`config.mk`:
```
export PLATFORM = asap7
export DESIGN_NAME = seg7_scan
export DESIGN_NICKNAME = d
export VERILOG_FILES = /design/src/rtl/seg7_scan.sv
export SDC_FILE = /design/constraint.sdc
export NUM_CORES = 1
export LEC_CHECK = 0
export BUFFER_PORTS_ARGS = -buffer_cell BUFx4_ASAP7_75t_R
export CORE_ASPECT_RATIO = 2
export CORE_MARGIN = 3
export CORE_UTILIZATION = 60
export CORNER = WC
export CTS_BUF_LIST = BUFx2_ASAP7_75t_R BUFx4_ASAP7_75t_R BUFx8_ASAP7_75t_R
export DETAILED_ROUTE_END_ITERATION = 8
export GPL_TIMING_DRIVEN = 1
export HOLD_SLACK_MARGIN = 5.0
export PLACE_DENSITY = 0.83
export SYNTH_ARGS = -nofsm -noshare
export SYNTH_HDL_FRONTEND = slang
export SYNTH_SLANG_ARGS = --single-unit
```
`constraint.sdc`:
```
# times in ps, capacitances in fF
create_clock -name clk -period 540 [get_ports clk]
set_input_delay 135 -clock clk [delete_from_list [all_inputs] [get_ports clk]]
set_output_delay 135 -clock clk [all_outputs]
set_load 10 [all_outputs]
```
`src/rtl/seg7_scan.sv`:
```
// Multiplexed 7-segment scanner: one digit per slot, per-frame input snapshot,
// anti-ghost blanking at slot start, per-digit enable and leading-zero suppression.
module seg7_scan #(
  parameter int NDIGITS     = 4,
  parameter int REFRESH_DIV = 100000,
  parameter int BLANK_CYC   = 2
) (
  input  logic                   clk,
  input  logic                   reset,
  input  logic [4*NDIGITS-1:0]   value,
  input  logic [NDIGITS-1:0]     en,
  input  logic [NDIGITS-1:0]     dp,
  input  logic                   lzs,
  output logic [6:0]             seg,
  output logic                   dp_n,
  output logic [NDIGITS-1:0]     an,
  output logic                   frame
);

  localparam int CW = $clog2(REFRESH_DIV);
  localparam int IW = (NDIGITS > 1) ? $clog2(NDIGITS) : 1;
  localparam logic [CW-1:0] CNT_MAX = CW'(REFRESH_DIV - 1);
  localparam logic [CW-1:0] BLANK   = CW'(BLANK_CYC);
  localparam logic [IW-1:0] IDX_MAX = IW'(NDIGITS - 1);

  logic [CW-1:0]          r_cnt;
  logic [IW-1:0]          r_idx;
  logic [4*NDIGITS-1:0]   r_val;
  logic [NDIGITS-1:0]     r_en;
  logic [NDIGITS-1:0]     r_dp;
  logic                   r_lzs;

  logic                   w_fs;
  logic [3:0]             w_nib;
  logic [NDIGITS-1:0]     w_sup;
  logic                   w_run;
  logic                   w_blank;
  logic [NDIGITS-1:0]     w_onehot;
  logic [6:0]             w_seg;
  logic                   w_dp_n;
  logic [NDIGITS-1:0]     w_an;

  // Hex nibble to active-low g..a pattern.
  function automatic logic [6:0] seg_dec(input logic [3:0] n);
    case (n)
      4'h0: seg_dec = 7'h40;
      4'h1: seg_dec = 7'h79;
      4'h2: seg_dec = 7'h24;
      4'h3: seg_dec = 7'h30;
      4'h4: seg_dec = 7'h19;
      4'h5: seg_dec = 7'h12;
      4'h6: seg_dec = 7'h02;
      4'h7: seg_dec = 7'h78;
      4'h8: seg_dec = 7'h00;
      4'h9: seg_dec = 7'h10;
      4'hA: seg_dec = 7'h08;
      4'hB: seg_dec = 7'h03;
      4'hC: seg_dec = 7'h46;
      4'hD: seg_dec = 7'h21;
      4'hE: seg_dec = 7'h06;
      4'hF: seg_dec = 7'h0E;
      default: seg_dec = 7'h7F;
    endcase
  endfunction

  assign w_fs = (r_cnt == '0) && (r_idx == '0);

  // Slot counter and digit index.
  always_ff @(posedge clk or posedge reset) begin
    if (reset) begin
      r_cnt <= '0;
      r_idx <= '0;
    end else if (r_cnt == CNT_MAX) begin
      r_cnt <= '0;
      r_idx <= (r_idx == IDX_MAX) ? '0 : r_idx + IW'(1);
    end else begin
      r_cnt <= r_cnt + CW'(1);
    end
  end

  // Per-frame snapshot of the display inputs.
  always_ff @(posedge clk or posedge reset) begin
    if (reset) begin
      r_val <= '0;
      r_en  <= '0;
      r_dp  <= '0;
      r_lzs <= 1'b0;
    end else if (w_fs) begin
      r_val <= value;
      r_en  <= en;
      r_dp  <= dp;
      r_lzs <= lzs;
    end
  end

  // Leading-zero run from the top digit; a disabled digit reads as zero, digit 0 is always kept.
  always_comb begin
    w_sup = '0;
    w_run = r_lzs;
    for (int i = NDIGITS - 1; i >= 1; i--) begin
      w_run    = w_run && (!r_en[i] || (r_val[4*i +: 4] == 4'h0));
      w_sup[i] = w_run;
    end
  end

  assign w_nib    = r_val[4*r_idx +: 4];
  assign w_blank  = !r_en[r_idx] || w_sup[r_idx];
  assign w_onehot = NDIGITS'(1) << r_idx;

  // Next display state from current slot position and snapshot.
  always_comb begin
    w_seg  = 7'h7F;
    w_dp_n = 1'b1;
    w_an   = {NDIGITS{1'b1}};
    if ((r_cnt >= BLANK) && !w_blank) begin
      w_seg  = seg_dec(w_nib);
      w_dp_n = ~r_dp[r_idx];
      w_an   = ~w_onehot;
    end else begin
      w_seg  = 7'h7F;
      w_dp_n = 1'b1;
      w_an   = {NDIGITS{1'b1}};
    end
  end

  // Registered display outputs and frame pulse.
  always_ff @(posedge clk or posedge reset) begin
    if (reset) begin
      seg   <= 7'h7F;
      dp_n  <= 1'b1;
      an    <= {NDIGITS{1'b1}};
      frame <= 1'b0;
    end else begin
      seg   <= w_seg;
      dp_n  <= w_dp_n;
      an    <= w_an;
      frame <= w_fs;
    end
  end

endmodule

```
# After elaboration in Yosys (flattened, before gate mapping)
# Memories as Yosys holds them, arrays and structs flattened.
# Index checks and enable logic that the tools add are counted.
# totals
ff_bits	57
rom_bits	112
inputBits	27
output_inout_bits	13
wordCells	51
n_memories	1
# classes
addsub	2
magnitude_cmp	2
n_eq_ne	2
shift	2
mux	11
n_bitwise	2
reduce_logical	19
# mem_list
memory	words	width	rd	rd_ports_with_merged_regs	wr	line_no	text
(name not given)	16	7	1	0	0	45	case (n)
# ops
op	n
$add A17 B1 Y17 const B	1
$eq A17 B17 Y1 const B	1
$ge A17 B2 Y1 const B	1
$logic_not A17 Y1	1
$mux W17	1
$shiftx A16 B5 Y4	1
$logic_not A4 Y1	3
$mux W7	1
$bmux W1 S2	3
$logic_and A1 B1 Y1	5
$logic_not A1 Y1	5
$logic_or A1 B1 Y1	4
$mux W1	4
$mux W4	1
$not A4 Y4	1
$shl A1 B2 Y4 const A	1
$lt A2 B3 Y1 const B	1
$add A2 B1 Y2 const B	1
$eq A2 B2 Y1 const B	1
$logic_not A2 Y1	1
$mux W2	1
$not A1 Y1	1

# Longest topological paths before layout
# Gate-level depths: netlist of the first run.
# logic_depth
ltp_word	11
depth_mapped	7
ltp_nobuf	5

# Worst setup path after synthesis of the first run
# Ideal clock, no wire load.
# synth_timing
kind	register -> register
start	register r_cnt[1]
end	register r_cnt[16]
setup_time_ps	33.8
arrival_ps	421.5
required_time_ps	506.2
setup_slack_ps	84.7
stages_incl_launch_ff	7
n_path_buf	1
synth_period_minus_slack_ps	455.3
path_cell_list	DFFASRHQNx1 > OR5x1 > BUFx6f > OR3x2 > OR3x1 > XOR2x2 > AND2x2
# synth_via
elab_chain_len	2
word_cells_on_any_way	3
cone_classes	add/sub: 1; eq/ne: 1; mux: 1
# synth_rtl
item	line_no	text
from (decl)	26	logic [CW-1:0] r_cnt;
from (signal assigned)	77	r_cnt <= r_cnt + CW'(1);
$add A17 B1 Y17 / $eq A17 B17 Y1 (equally long branches)	77, 73	
$mux W17 (*)	73	end else if (r_cnt == CNT_MAX) begin
# Every way passes the cells marked *; elsewhere a longest branch is shown, timed or not.
# A chain may end at the register's enable or synchronous reset.

# Worst setup path in the final report of the first run
# layout_timing
start	register r_cnt[11]
end	register r_val[11]
# layout_via
elab_chain_len	2
# layout_rtl
item	line_no	text
$logic_not A17 Y1	66	assign w_fs = (r_cnt == '0) && (r_idx == '0);
$logic_and A1 B1 Y1	66	
to (signal assigned)	89	r_val <= value;
to (decl)	28	logic [4*NDIGITS-1:0] r_val;
# Every way passes these cells.

==> metrics.csv, run 1 <==
stage;metric;value;unit
critical_path;path_delay_family;simple AND/OR/NAND/NOR gates;
timing;rsz0062_at_grt;no;
placed_design;placed_cell_area;52.2;sq um
cts;cts_tree;done;
finish;drive_gt1_frac;0.383;
critical_path;worstSetupPathType;reg2reg;
drt;first_pass_iters;4;
timing;fin_crit_sh;0.877;
timing;fin_crit;474;ps
yosys;ys_seq_area_frac;0.494;
drt;m4_wirelength;68;microns
die;core;69.6;sq um
timing;holdWs;90.3;ps
die;num_rows;43;
placed_design;io_buffers;39;
power;pwr-share-clk;0.368;
status;status;complete, no violations;
min_path;hp-class;in2reg;
critical_path;critical-path-max-stage-delay;119;ps
yosys;yosys.area.top_type;DFFASRHQNx1;
finish;multi_input_area;20.0;sq um
global_routing;grt_pass1_wl;1.30;mm
global_routing;grt_pass1_vias;2760;
yosys;ys_ff_latch;57;
critical_path;crit_arrival;531;ps
finish;area_delta_synth_final;22.5;%
power;p_per_area;3110;nW/um^2
timing;max_freq;2110;MHz
cts;path_clk_slew;28;ps
yosys;synth.cell_area;43.7;sq um
timing;setup_viol;0;
global_routing;track_usage;0.0467;
critical_path;slowest_stage;DFFASRHQNx1;
placed_design;dp_slack;75.0;ps
drt;wl_per_cell;1.75;microns
yosys;synthArstFlopShare;1.00;
critical_path;path_buf_inv;1;
finish;seqCellArea;21.6;sq um
die;start_util;0.628;
die;dieArea;218;sq um
drt;drc;0;
cts;cts_inserted_buffers;9;
critical_path;cp_max_fo;36;
drt;wl_m2;249;microns
critical_path;critPathMostFrequentCell;NAND2x1;
yosys;synth_top_area_frac;0.494;
timing;finalHoldViolations;0;
finish;stdcell_area;53.6;sq um
finish;insertedDiodeCount;0;
critical_path;crit_chain;AND4x1 > AND5x1 > NAND2x1 > BUFx5 > NAND2x1 > OA21x2;
die;die_h;18.1;microns
drt;routed-wl-m3;446;microns
drt;vias_per_cell;5.90;
power;p_int;117;uW
timing;relSlewSlack;0.180;
yosys;synth_cell_types;34;
timing;fin_ws;66.3;ps
timing;skew;6.06;ps
power;cellLeakagePower;507;nW
drt;ant_nets;0;
global_routing;gr-total-overflow;0;
timing;setup_tns;0;ps
finish;finish.net_count;403;
cts;clockBufferDepth;2;
cts;cts_setup_buffers;0;
power;p_seq_frac;0.466;
yosys;synth_cells;275;
power;switchingPower;49.3;uW
yosys;synth_ff_type;DFFASRHQNx1;
cts;cts_resized;0;
global_routing;grt_max_degree;51;
cts;htreeDepth;3;
critical_path;cp-end-kind;flop;
die;ios;40;
drt;num_vias;2753;
cts;clock-sinks;57;
timing;worst_slew_pin_slew;262;ps
yosys;yosysWarnings;1;
critical_path;worst_ep_required_time;598;ps
power;swShare;0.296;
power;comb_power_share;0.166;
power;peakVddDrop;1.31;mV
critical_path;crit_path_start_kind;flop;
drt;drt_iter0_markers;56;
die;die_w;12.0;microns
finish;n_fill_cell;351;
drt;drt_wl_total;817;microns
cts;insertion_delay;88;ps
yosys;avgSynthCellArea;0.159;sq um
cts;hold_buffers;0;
cts;clockRootBuffer;BUFx4;
placed_design;hpwl;665;microns
timing;slew_viol_final;0;
run;cap_violations;0;
placed_design;gp_congestion;0.496;
yosys;ys_top_cells_by_area;DFFASRHQNx1, NAND2x1, OA21x2, AO211x2, AND2x2;
==> registers in the layout (all words and copies together), names as in the netlist <==
name,flops
r_en,4
dp_n,1
seg,7
r_idx,2
r_val,16
frame,1
r_dp,4
an,4
r_cnt,17
r_lzs,1
==> layout by cell type (no fill, tap or decap), types with 2 or more instances in the layout <==
master	n
OR2x2	4
AO221x1	4
OA21x2	26
OR3x1	13
BUFx2	11
XNOR2x2	2
AO21x1	10
BUFx4	48
AOI211x1	4
NOR2x1	4
OR4x1	4
AND4x1	10
OR2x4	2
AO211x2	10
TIEHIx1	57
INVx2	5
AND2x2	19
AOI21x1	2
NAND2x1	36
INVx1	18
OAI21x1	4
OA211x2	5
DFFASRHQNx1	57
XOR2x2	8
AND3x1	9
==> cell families after synthesis <==
group | after synthesis | synth area share
buffers and inverters | 34 | 0.0480
other | 1 | 0.00100
flip-flops | 57 | 0.494
AND/OR/NAND/NOR | 106 | 0.221
AO/OA/AOI/OAI | 66 | 0.196
adder cells (fa/ha/maj) | 1 | 0.00300
XOR/XNOR | 10 | 0.0367
==> per-stage QoR <==
stage	utilization	cells	power [mW]
floorplan	-	331	0.0991
global placement	0.750	451	0.107
detailed placement	0.750	451	0.107
CTS	0.770	467	0.168
global route	0.770	467	0.173
finish	0.770	467	0.167
==> cell type report <==
class                   instances  share of cell area
well taps                      86              0.0468
tie cells                      57              0.0466
clock inverters                 4             0.00436
flip-flops and latches         57               0.403
inverters                      20              0.0172
repair buffers                 48              0.0874
multi-input cells             183               0.373
clock buffers                  12              0.0212
==> power by group through the flow <==
| stage | Clock, mW | Combinational, mW | Sequential (mW) |
|---|---|---|---|
| finish | 0.0614 | 0.0276 | 0.0776 |
| CTS | 0.0624 | 0.0277 | 0.0776 |
| detailed placement | 0 | 0.0277 | 0.0794 |
| global route | 0.0658 | 0.0290 | 0.0778 |
| global placement | 0 | 0.0274 | 0.0793 |
| floorplan | 0 | 0.0201 | 0.0790 |
==> routing by layer <==
layer / part of all wire / up-vias / global-route usage
M6: 0 / 0 / 0
M1: - / 1094 / -
M5: 0.064 / 0 / 0.0271
M4: 0.083 / 37 / 0.0200
M3: 0.55 / 116 / 0.103
M2: 0.30 / 1506 / 0.0782
M7: 0 / - / 0
==> cells in the mapped netlist, types with 2 or more instances <==
| cell type | count |
|---|---|
| OA21x2 | 26 |
| OR2x4 | 2 |
| AOI21x1 | 2 |
| DFFASRHQNx1 | 57 |
| OR2x2 | 4 |
| AO21x1 | 10 |
| BUFx2 | 7 |
| AO221x1 | 4 |
| NAND2x1 | 36 |
| OAI21x1 | 4 |
| OA211x2 | 5 |
| AO211x2 | 10 |
| XOR2x2 | 8 |
| AND4x1 | 10 |
| NOR2x1 | 4 |
| AOI211x1 | 4 |
| BUFx3 | 5 |
| AND2x2 | 19 |
| OR3x1 | 13 |
| XNOR2x2 | 2 |
| AND3x1 | 9 |
| INVx1 | 19 |
| OR4x1 | 4 |
==> worst paths after layout <==
| path | start | to | slack (ps) | cells after the start |
|---|---|---|---|---|
| min in group asynchronous | reset | r_val[3] | 107 | 2 |
| max | r_cnt[11] | r_val[11] | 66 | 6 |
| min | value[1] | r_val[1] | 90 | 2 |
| max in group asynchronous | reset | r_val[8] | 298 | 3 |
| min reg2reg | r_cnt[15] | r_cnt[15] | 101 | 1 |
| max reg2reg | r_cnt[11] | r_val[11] | 66 | 6 |
Power figures use the tool's default switching activity.
==> run 2, diff against run 1 <==
==> config.mk (replaced) <==
export PLATFORM = asap7
export DESIGN_NAME = seg7_scan
export DESIGN_NICKNAME = d
export VERILOG_FILES = /design/src/rtl/seg7_scan.sv
export SDC_FILE = /design/constraint.sdc
export NUM_CORES = 1
export LEC_CHECK = 0
export ABC_AREA = 1
export BUFFER_PORTS_ARGS = -buffer_cell BUFx4_ASAP7_75t_R
export CORE_ASPECT_RATIO = 2
export CORE_UTILIZATION = 50
export CORNER = WC
export CTS_BUF_LIST = BUFx2_ASAP7_75t_R BUFx4_ASAP7_75t_R BUFx8_ASAP7_75t_R
export DETAILED_ROUTE_END_ITERATION = 8
export GPL_TIMING_DRIVEN = 1
export HOLD_SLACK_MARGIN = 5.0
export PLACE_DENSITY = 0.71
export SYNTH_ARGS = -nofsm -noshare
export SYNTH_HDL_FRONTEND = slang
export SYNTH_SLANG_ARGS = --single-unit
==> run 2 against run 1 <==
  * Hold slack lost 12 ps
  * Clock power grew 12%
  * First-iteration DRC count shrank 48%
  * Synthesized cell count grew 50%
  * Sequential cell count is the same
  * Setup slack gained 21 ps
==> metrics.csv, run 2 <==
stage;metric;value;unit;change
min_path;min_to;r_cnt[0];;was r_val[1]
timing;setup_viol;0;;unchanged
power;p_total;180;uW;was 167 uW
cts;clock-sinks;57;;unchanged
cts;insertion_delay;89;ps;was 88 ps
drt;wl_per_cell;1.62;microns;was 1.75 microns
timing;skew;5.72;ps;was 6.06 ps
placed_design;dp_slack;89.9;ps;was 75.0 ps
finish;final_cell_mix;INVx1, OAI21x1, DFFASRHQNx1, TIEHIx1, BUFx4;;was DFFASRHQNx1, TIEHIx1, BUFx4, NAND2x1, OA21x2
critical_path;r2r_slack;87;ps;was 66 ps
critical_path;timing.rr.end;seg[6];;was r_val[11]
finish;insertedDiodeCount;0;;unchanged
timing;rsz0062_at_grt;no;;unchanged
critical_path;worst_ep_required_time;598;ps;about the same
die;ios;40;;unchanged
critical_path;critPathMostFrequentCell;NAND2x2;;was NAND2x1
critical_path;worstSetupPathType;reg2reg;;unchanged
timing;fin_crit_sh;0.839;;was 0.877
yosys;synth_cells;412;;was 275
power;switchingPower;58.5;uW;was 49.3 uW
placed_design;hpwl;829;microns;was 665 microns
timing;fin_ws;86.8;ps;was 66.3 ps
power;p_per_area;2750;nW/um^2;was 3110 nW/um^2
power;swShare;0.326;;was 0.296
drt;first_pass_iters;3;;was 4
finish;finish.net_count;538;;was 403
power;peakVddDrop;0.853;mV;was 1.31 mV
yosys;synthArstFlopShare;1.00;;unchanged
finish;fin_util;0.606;;was 0.770
die;num_rows;54;;was 43
critical_path;cp-end-kind;flop;;unchanged
timing;relSlewSlack;0.219;;was 0.180
critical_path;critical-path-max-stage-delay;152;ps;was 119 ps
yosys;ys_ff_latch;57;;unchanged
drt;drt_wl_total;1.01;mm;was 817 microns
cts;cts_inserted_buffers;9;;unchanged
cts;hold_buffers;0;;unchanged
yosys;ys_seq_area_frac;0.388;;was 0.494
drt;drc;0;;unchanged
timing;holdWs;78.7;ps;was 90.3 ps
finish;area_delta_synth_final;17.5;%;was 22.5%
finish;regMostFlops;r_cnt;;unchanged
yosys;ys_top_cells_by_area;DFFASRHQNx1, OAI21x1, INVx1, NOR2x1, NAND2x1;;was DFFASRHQNx1, NAND2x1, OA21x2, AO211x2, AND2x2
die;die_w;9.46;microns;was 12.0 microns
finish;largest_register_ffs;17;;unchanged
yosys;synth_top_area_frac;0.388;;was 0.494
timing;max_freq;2210;MHz;was 2110 MHz
yosys;synth_cell_types;35;;was 34
die;core;108;sq um;was 69.6 sq um
critical_path;crit_path_start_kind;flop;;unchanged
cts;path_clk_slew;30;ps;was 28 ps
power;p_int;121;uW;was 117 uW
critical_path;cp_max_fo;8;;was 36
critical_path;r2r-start;r_idx[1];;was r_cnt[11]
min_path;hold_path_depth;0;;was 2
yosys;yosysWarnings;1;;unchanged
power;p_seq_frac;0.430;;was 0.466
yosys;yosys.area.top_type;DFFASRHQNx1;;unchanged
power;cellLeakagePower;627;nW;was 507 nW
timing;finalHoldViolations;0;;unchanged
finish;final_common_cell;INVx1;;
yosys;synth_ff_type;DFFASRHQNx1;;unchanged
drt;drt_iter0_markers;29;;was 56
cts;clockBufferDepth;2;;unchanged
finish;drive_gt1_frac;0.229;;was 0.383
yosys;synth.cell_area;55.7;sq um;was 43.7 sq um
placed_design;io_buffers;39;;unchanged
global_routing;grt_pass1_wl;1.66;mm;was 1.30 mm
run;cap_violations;0;;unchanged
global_routing;track_usage;0.0839;;was 0.0467
cts;cts_setup_buffers;0;;unchanged
yosys;avgSynthCellArea;0.135;sq um;was 0.159 sq um
global_routing;grt_pass1_vias;3597;;was 2760
global_routing;grt_max_degree;49;;was 51
min_path;hp-class;reg2reg;;was in2reg
status;status;complete, no violations;;unchanged
die;die_h;16.9;microns;was 18.1 microns
min_path;hp-start;r_cnt[0];;was value[1]
cts;cts_resized;0;;unchanged
drt;ant_nets;0;;unchanged
power;comb_power_share;0.186;;was 0.166
critical_path;crit_chain;INVx3 > OAI21x1 > NAND2x2 > NAND2x2 > NAND2x2 > AOI21x1 > OAI21x1;;was AND4x1 > AND5x1 > NAND2x1 > BUFx5 > NAND2x1 > OA21x2
critical_path;path_delay_family;flip-flops;;was simple AND/OR/NAND/NOR gates
power;pwr-share-clk;0.384;;was 0.368
cts;cts_tree;done;;unchanged
global_routing;gr-total-overflow;0;;unchanged
critical_path;path_depth;7;;was 6
yosys;synth_most_common_cell;INVx1;;was DFFASRHQNx1
critical_path;path_buf_inv;1;;unchanged
critical_path;crit_arrival;511;ps;was 531 ps
yosys;synth.top_cells.by_count;INVx1, OAI21x1, DFFASRHQNx1;;was DFFASRHQNx1, NAND2x1, OA21x2
cts;clockRootBuffer;BUFx4;;unchanged
drt;vias_per_cell;5.67;;was 5.90
timing;setup_tns;0;ps;unchanged
critical_path;rr_worst_depth;7;;was 6
placed_design;gp_congestion;0.600;;was 0.496
die;start_util;0.516;;was 0.628
cts;htreeDepth;3;;unchanged
timing;fin_crit;453;ps;was 474 ps
finish;reg.largest.list;r_cnt: 17 flops, r_val: 16 flops, seg: 7 flops;;unchanged
timing;slew_viol_final;0;;unchanged
drt;num_vias;3535;;was 2753
critical_path;slowest_stage;DFFASRHQNx1;;unchanged
timing;worst_slew_pin_slew;250;ps;was 262 ps
die;dieArea;160;sq um;was 218 sq um
run 2: power by group through the flow:
| stage | combinational [mW] | clock (mW) | sequential, mW |
|---|---|---|---|
| 2_1_floorplan | 0.0254 | 0 | 0.0789 |
| 3_3_place_gp | 0.0333 | 0 | 0.0791 |
| 3_5_place_dp | 0.0336 | 0 | 0.0791 |
| 4_1_cts | 0.0336 | 0.0703 | 0.0773 |
| 5_1_grt | 0.0353 | 0.0734 | 0.0774 |
| 6_report | 0.0335 | 0.0690 | 0.0773 |
run 2: cell families after synthesis:
kind of cell	count (synthesis)	synth area share
AND/OR/NAND/NOR	144	0.272
buffers and inverters	103	0.110
AO/OA/AOI/OAI	98	0.203
flip-flops	57	0.388
XOR/XNOR	9	0.0259
other	1	0.000786
run 2: stage by stage:
stage	cells	cell area (sq um)
after floorplan	468	58.1
after global placement	608	63.9
after detailed placement	608	63.9
after CTS	624	65.4
after global routing	624	65.4
final	624	65.4
run 2: worst max path at each step:
stage | from | to | slack [ps]
3_3_place_gp | r_idx[0] | seg[3] | 99
5_1_grt | r_idx[1] | seg[3] | 70
3_5_place_dp | r_idx[1] | seg[1] | 90
4_1_cts | r_idx[1] | seg[1] | 88
6_report | r_idx[1] | seg[6] | 87
2_1_floorplan | reset | an[0] | 25
run 2: metal layers:
layer | global-route usage | vias up | wire, microns
M5 | 0.0361 | 0 | 48
M7 | 0 | - | 0
M6 | 0 | 0 | 0
M2 | 0.136 | 1950 | 293
M1 | - | 1417 | -
M4 | 0.0209 | 42 | 49
M3 | 0.209 | 126 | 619
run 2: area by class of cell:
class | count | area, sq um
fillers | 640 | 42.5
multi-input cells | 251 | 27.9
flip-flops and latches | 57 | 21.6
repair buffers | 45 | 4.49
inverters | 90 | 4.29
well taps | 108 | 3.15
tie cells | 57 | 2.49
clock buffers | 13 | 1.31
clock inverters | 3 | 0.190
